--- src/rtl/paddle_move_controller.sv ---
// rtl/paddle_move_controller.sv - paddle position owner: button sync, move tick, player/CPU arbitration, clamping
// One paddle's centre row, moved at most one row per tick by the player or by a ball-tracking CPU.
module paddle_move_controller #(
    parameter int DISP_ROWS  = 600,
    parameter int ROW_MIN    = 25,
    parameter int ROW_MAX    = 579,
    parameter int TICK_DIV   = 50000,
    parameter int IDLE_TICKS = 2000,
    parameter int DEADBAND   = 4
) (
    input  logic        clk,
    input  logic        rst_n,
    input  logic        enable,
    input  logic        recenter,
    input  logic        move_up_control,
    input  logic        move_down_control,
    input  logic [11:0] ball_row,
    output logic [11:0] paddle_center_row,
    output logic        cpu_active,
    output logic        move_tick
);

    localparam int CW = (TICK_DIV > 2) ? $clog2(TICK_DIV) : 1;
    localparam int IW = (IDLE_TICKS > 1) ? $clog2(IDLE_TICKS + 1) : 1;

    localparam logic [CW-1:0] TICK_LAST  = CW'(TICK_DIV - 1);
    localparam logic [IW-1:0] IDLE_LAST  = IW'(IDLE_TICKS - 1);
    localparam logic [11:0]   ROW_CENTER = 12'(DISP_ROWS / 2);
    localparam logic [12:0]   MIN13      = 13'(ROW_MIN);
    localparam logic [12:0]   MAX13      = 13'(ROW_MAX);
    localparam logic [12:0]   DB13       = 13'(DEADBAND);

    typedef enum logic {
        ST_PLAYER = 1'b0,
        ST_CPU    = 1'b1
    } state_t;

    logic          up_meta_q, up_s_q;
    logic          dn_meta_q, dn_s_q;
    logic [CW-1:0] tick_cnt_q, tick_cnt_d;
    logic [IW-1:0] idle_cnt_q;
    logic [11:0]   row_q, row_d;
    state_t        state_q;
    logic          cpu_active_q;

    logic          tick_fire;
    logic          any_btn;
    logic          player_rule;
    logic          want_up, want_dn;
    logic [12:0]   row13, ball13;

    always_ff @(posedge clk) begin
        if (!rst_n) begin
            up_meta_q <= 1'b0;
            up_s_q    <= 1'b0;
            dn_meta_q <= 1'b0;
            dn_s_q    <= 1'b0;
        end else begin
            up_meta_q <= move_up_control;
            up_s_q    <= up_meta_q;
            dn_meta_q <= move_down_control;
            dn_s_q    <= dn_meta_q;
        end
    end

    assign move_tick   = enable && (tick_cnt_q == TICK_LAST);
    // A recenter consumes a coincident tick: no move and no idle bookkeeping on it.
    assign tick_fire   = move_tick && !recenter;
    assign any_btn     = up_s_q | dn_s_q;
    // A button press in CPU state already drives this cycle's tick by the player rule.
    assign player_rule = (state_q == ST_PLAYER) || any_btn;
    assign row13       = {1'b0, row_q};
    assign ball13      = {1'b0, ball_row};

    always_comb begin
        want_up = 1'b0;
        want_dn = 1'b0;
        if (player_rule) begin
            want_up = up_s_q & ~dn_s_q;
            want_dn = dn_s_q & ~up_s_q;
        end else begin
            want_up = (ball13 + DB13) < row13;
            want_dn = ball13 > (row13 + DB13);
        end
    end

    always_comb begin
        row_d = row_q;
        if (recenter) begin
            row_d = ROW_CENTER;
        end else if (tick_fire) begin
            // Out-of-range rows only come from odd parameters; walk them back in.
            if (row13 < MIN13) begin
                row_d = row_q + 12'd1;
            end else if (row13 > MAX13) begin
                row_d = row_q - 12'd1;
            end else if (want_up && (row13 > MIN13)) begin
                row_d = row_q - 12'd1;
            end else if (want_dn && (row13 < MAX13)) begin
                row_d = row_q + 12'd1;
            end
        end
    end

    always_comb begin
        tick_cnt_d = tick_cnt_q;
        if (recenter) begin
            tick_cnt_d = '0;
        end else if (enable) begin
            tick_cnt_d = (tick_cnt_q == TICK_LAST) ? '0 : tick_cnt_q + CW'(1);
        end
    end

    always_ff @(posedge clk) begin
        if (!rst_n) begin
            row_q      <= ROW_CENTER;
            tick_cnt_q <= '0;
        end else begin
            row_q      <= row_d;
            tick_cnt_q <= tick_cnt_d;
        end
    end

    always_ff @(posedge clk) begin
        if (!rst_n) begin
            state_q      <= ST_PLAYER;
            idle_cnt_q   <= '0;
            cpu_active_q <= 1'b0;
        end else if (enable && !recenter) begin
            case (state_q)
                ST_PLAYER: begin
                    if (tick_fire) begin
                        if (any_btn) begin
                            idle_cnt_q <= '0;
                        end else if (idle_cnt_q == IDLE_LAST) begin
                            state_q      <= ST_CPU;
                            cpu_active_q <= 1'b1;
                            idle_cnt_q   <= '0;
                        end else begin
                            idle_cnt_q <= idle_cnt_q + IW'(1);
                        end
                    end
                end
                ST_CPU: begin
                    if (any_btn) begin
                        state_q      <= ST_PLAYER;
                        cpu_active_q <= 1'b0;
                        idle_cnt_q   <= '0;
                    end
                end
                default: begin
                    state_q      <= ST_PLAYER;
                    cpu_active_q <= 1'b0;
                    idle_cnt_q   <= '0;
                end
            endcase
        end
    end

    assign paddle_center_row = row_q;
    assign cpu_active        = cpu_active_q;

endmodule

--- config.mk ---
export PLATFORM = asap7
export DESIGN_NAME = paddle_move_controller
export DESIGN_NICKNAME = d
export VERILOG_FILES = /design/src/rtl/paddle_move_controller.sv
export SDC_FILE = /design/constraint.sdc
export NUM_CORES = 1
export LEC_CHECK = 0
export ABC_AREA = 1
export ABC_CLOCK_PERIOD_IN_PS = 530
export BUFFER_PORTS_ARGS = -buffer_cell BUFx2_ASAP7_75t_R
export CORE_ASPECT_RATIO = 0.9
export CORE_MARGIN = 1
export CORE_UTILIZATION = 30
export CORNER = TC
export DETAILED_ROUTE_END_ITERATION = 10
export PLACE_DENSITY = 0.48
export SLEW_MARGIN = 20
export SYNTH_ARGS = -nofsm -noshare
export SYNTH_HDL_FRONTEND = slang
export SYNTH_SLANG_ARGS = --single-unit
--- constraint.sdc ---
# times in ps, capacitances in fF
create_clock -name clk -period 530 [get_ports clk]
set_clock_uncertainty 10 [all_clocks]
set_input_delay 106 -clock clk [delete_from_list [all_inputs] [get_ports clk]]
set_output_delay 106 -clock clk [all_outputs]
set_load 10 [all_outputs]
---- Yosys cells after proc, flatten, opt, wreduce, memory -nomap -nowiden ----
Index checks and enable logic that the tools add are counted.
word-level totals
  register bits ........................... 45
  bits of input ports ..................... 18
  output and inout port bits .............. 14
  word-level logic and storage cells ...... 68
operators by class
  add/sub/neg operators ................... 6
  order comparisons ....................... 6
  eq/ne operators ......................... 6
  muxes and demuxes ....................... 22
  bitwise gates (word level) .............. 7
  reduce and logical (&&, ||, !) cells .... 12
operators with widths
  operator               number
  $mux 12                4
  $mux 11                4
  $add 12x3->13 const B  2
  $pmux 11 s2            1
  $add 16x1->16 const B  1
  $eq 16x16->1 const B   1
  $mux 16                1
  $gt 12x13->1           1
  $lt 13x12->1           1
  $add 12x1->12 const B  1
  $gt 12x10->1 const B   1
  $gt 12x5->1 const B    1
  $lt 12x10->1 const B   1
  $lt 12x5->1 const B    1
  $sub 12x1->12 const B  1
  $add 11x1->11 const B  1
  $eq 11x11->1 const B   1
  $mux 1                 10
  $logic_and 1x1->1      5
  $reduce_and 5->1       1
  $ne 2x1->1 const B     2
  $ne 2x2->1 const B     2
  $not 1->1              4
  $pmux 1 s2             2
  8 further kinds        9

---- Depth between registers and ports, before layout ----
  depth after elaboration ................. 8
  mapped depth ............................ 17
  mapped depth without buffers ............ 16

---- Least setup slack after synthesis ----
No wires, ideal clock.
  path kind ............................... input to register
  from .................................... input port ball_row[2]
  to ...................................... register row_q[2], in the netlist paddle_center_row[2]
  library setup time ...................... 19.9 ps
  arrival time ............................ 446.0 ps
  data required time ...................... 500.1 ps
  setup slack ............................. 54.1 ps
  cell stages on the path ................. 15
  buffers on the path ..................... 1
  path through ............................ BUFx6f NAND2x2 NOR2x2 AOI21x1 NOR3x1 OA21x2 INVx2 OAI21x1 AOI21x1 OAI21x1 NAND2x2 NOR2x2 AOI21x1 OAI21x1 NAND3x1
on the way
  longest elaborated chain between the ends .. 7
  elaborated cells between the ends (all ways) .. 12
ends and longest elaborated chain
  element               line  text
  start, declared       17    input logic [11:0] ball_row,
  $add 12x3->13         82    want_up = (ball13 + DB13) < row13;
  $lt 13x12->1          82
  $mux 1                78    if (player_rule) begin
  $logic_and 1x1->1     97    end else if (want_up && (row13 > MIN13)) begin
  $mux 12               97
  $mux 12               95    end else if (row13 > MAX13) begin
  $mux 12               93    if (row13 < MIN13) begin
  end signal, assigned  119   row_q <= row_d;
  end, declared         42    logic [11:0] row_q, row_d;
Parallel ways exist; a longest one is shown, timed or not.
A chain may end at the register's enable or synchronous reset.

---- Worst setup path in the final report ----
  from .................................... register row_q[4], in the netlist paddle_center_row[4]
  to ...................................... register row_q[5], in the netlist paddle_center_row[5]
on the way
  longest elaborated chain between the ends .. 6
  elaborated cells between the ends (all ways) .. 19
ends and longest elaborated chain
  element                                                        line
  $add 12x3->13 or $lt 13x12->1 (tied branches)                  83, 82
  $gt 12x13->1 or $mux 1 (tied branches)                         83, 78
  $mux 1 or $logic_and 1x1->1 (tied branches)                    78, 97
  $logic_and 1x1->1 or $mux 12 (tied branches)                   99, 97
  $reduce_bool 4->1 (no source line) or $mux 12 (tied branches)  --
  $reduce_and 2->1 (no source line) or $mux 12 (tied branches)   --
Parallel ways exist; a longest one is shown, timed or not. The select of a mux whose other input is x is not followed.

==> metrics <==
run status=complete, no violations; Reg power frac=0.483; Starting Density=0.3034; Yosys top cell area share=0.2048; synthesized netlist net count=609; first-pass GRT wire length=2102 um; Core Region=211.2 sq um; fmax=2.152 GHz; Final Util=0.3267; Setup CP Type=reg2reg; reg2reg start=paddle_center_row[4]; pwr dens=3019 nW/um^2; TNS Setup=0 ps; Startpoint Class=flip-flop; largest net degree at the start of global routing=14; Synth async-reset ratio=0; number of global-route vias before repair=4363; WL/cell=1.811 um; Max-Cap Viols=0; final worst setup slack=65.33 ps; final hold vios=0; period utilisation layout=0.8767; Yosys top cell by area=DFFHQNx1; IO Count=32; Chip Width=17.40 um; Post-DRT Antenna Nets=0; combinational share of power=0.168; Max Buffers Root-to-Sink=2; ys flop type=DFFHQNx1; Synth warnings=1; post-layout min period=464.7 ps; Num CTS Buffers=5; worst hold path type=reg2reg; sequential area share after synthesis=0.2048; setup violators final=0; Slew Limit Fails=0; # resized after CTS=0; Post-Syn Instances=591; TritonRoute pass-1 iters=4; num rows=51; antenna diode count=0; Hold Path Origin=dn_meta_q; slew at the pin closest to its max-slew limit=103.8 ps; CTS tree=built; crit path from=paddle_center_row[4]; Setup WS pre-CTS=25.23 ps; CP Capture Type=flip-flop; clock power share=0.348; Worst-path clk slew=26 ps; grt total ovfl=0; Die ar.=276.1 sq um; RSZ-0062 raised after global routing=no; final net count=634; most frequent cells after synthesis=INVx1 (99), NAND2x1 (74), NOR2x1 (70); insertion delay to the later sink of the worst-skew pair=58 ps; CTS sink cnt=45; Mapped Area=64.07 sq um; root buf cell=BUFx4; leakage=60.07 nW; synthesis-to-finish area growth=7.692%; Port Buffers=31; Final Instance Area=68.99 sq um; Worst EP required=569 ps; synth top area cells=DFFHQNx1 (20%), NAND2x1 (10%), NOR2x1 (9.6%), OAI21x1 (9.3%), AOI21x1 (7.8%); crit path max fanout=9; minimum hold slack=38.39 ps; Internal Pwr Total=0.1525 mW; via count=4547; die height=15.86 um; Max-slew headroom=0.6757; #FFs+latches synth=45; vias per std cell=6.324; Peak VDD IR=0.001220 V; hold buffer count at CTS=0; count leader, synth=INVx1; Synth cell types=36; gpl congestion=0.5702; DRC=0; fraction of layout cells with a size suffix above 1=0.2172; CP arrival=503 ps; Sw Pwr=0.05570 mW; aggregate global-route resource usage=0.05886; final wirelength=1302 um; htree depth=2; Mean Syn Cell Area=0.1084 sq um; Post-DP Area=67.90 sq um; post-DP HPWL=1090 um; 1st-iter DRT viols=84; postcts setup bufs=0; Switching Share=0.2674
flip-flops by register name, indices dropped and copies added, names as in the netlist:
name	count
dn_s_q	1
idle_cnt_q	11
up_s_q	1
up_meta_q	1
cpu_active	1
tick_cnt_q	16
paddle_center_row	12
dn_meta_q	1
state_q	1
layout make-up:
cell class	count	area, sq um
inverters	110	5.001
repair buffers	38	2.872
fillers	1086	142.2
well taps	102	2.974
flip-flops and latches	45	13.12
multi-input cells	416	43.93
clock buffers	8	1.094
critical path, stage by stage, from the launching register on:
cell and delay [ps]:
DFFHQNx1 86, NOR2x1 42, NAND3x2 40, INVx1 24, NAND2x1 17, NAND2x1 22, XOR2x2 35, NAND2x1 20
NOR2x1 15, AOI21x1 15, OAI21x1 16, AOI21x1 21, OAI21x1 16, BUFx3 31, NOR2x1 15, AOI21x1 12
NAND2x1 13
power by group through the flow:
stage | logic [mW] | clock network [mW] | registers, mW
2_1_floorplan | 0.0294 | 0 | 0.105
3_3_place_gp | 0.0353 | 0 | 0.105
3_5_place_dp | 0.0354 | 0 | 0.105
4_1_cts | 0.0355 | 0.0747 | 0.101
5_1_grt | 0.0373 | 0.0774 | 0.101
6_report | 0.0351 | 0.0725 | 0.101
cell usage in the layout (no fill, tap or decap), types with 2 or more instances in the layout:
cell      instances
AND4x1            4
XNOR2x2           3
OAI21x1          51
NAND2x2           5
OA21x2           17
AO21x1           23
OR4x1             3
INVx1            99
NAND3x1          13
OR5x1             2
XOR2x2           15
BUFx4             5
BUFx3             7
AND5x1            3
AND2x2           24
NAND2x1          74
NOR3x1            7
DFFHQNx1         45
NOR2x2            8
OR3x1             7
AOI21x1          43
NOR2x1           70
INVx3             2
AND3x1           35
BUFx2            33
INVx2             9
final timing paths:
| check | cells past startpoint | slack, ps | endpoint |
|---|---|---|---|
| max reg2reg | 16 | 65 | paddle_center_row[5] |
| max | 16 | 65 | paddle_center_row[5] |
| min | 1 | 38 | dn_s_q |
| min reg2reg | 1 | 38 | dn_s_q |
cells by family (layout without fill, tap and decap cells):
| kind of cell | Yosys count | in the layout | share of synthesized area |
|---|---|---|---|
| compound gates | 139 | 139 | 0.2415 |
| fa+ha+maj | 1 | 1 | 0.002048 |
| buf+inv | 130 | 156 | 0.1095 |
| flops | 45 | 45 | 0.2048 |
| xor+xnor | 18 | 18 | 0.04506 |
| simple gates | 258 | 258 | 0.3971 |
stage by stage:
stage	instances	power, mW
after global placement	711	0.1403
final	719	0.2083
after global routing	719	0.2153
after detailed placement	711	0.1404
after floorplan	591	0.1343
after CTS	719	0.2109
metal layers:
metal / up-vias / track usage / share of wire / routed length, um
M4: 26 / 0.009819 / 0.044 / 57
M1: 1930 / - / - / -
M6: 2 / 0 / 0 / 0
M7: - / 0 / 0.0046 / 6
M3: 115 / 0.1170 / 0.47 / 614
M2: 2472 / 0.1438 / 0.46 / 595
M5: 2 / 0.01403 / 0.021 / 27
Note: power is estimated with default switching activity, not from simulation.
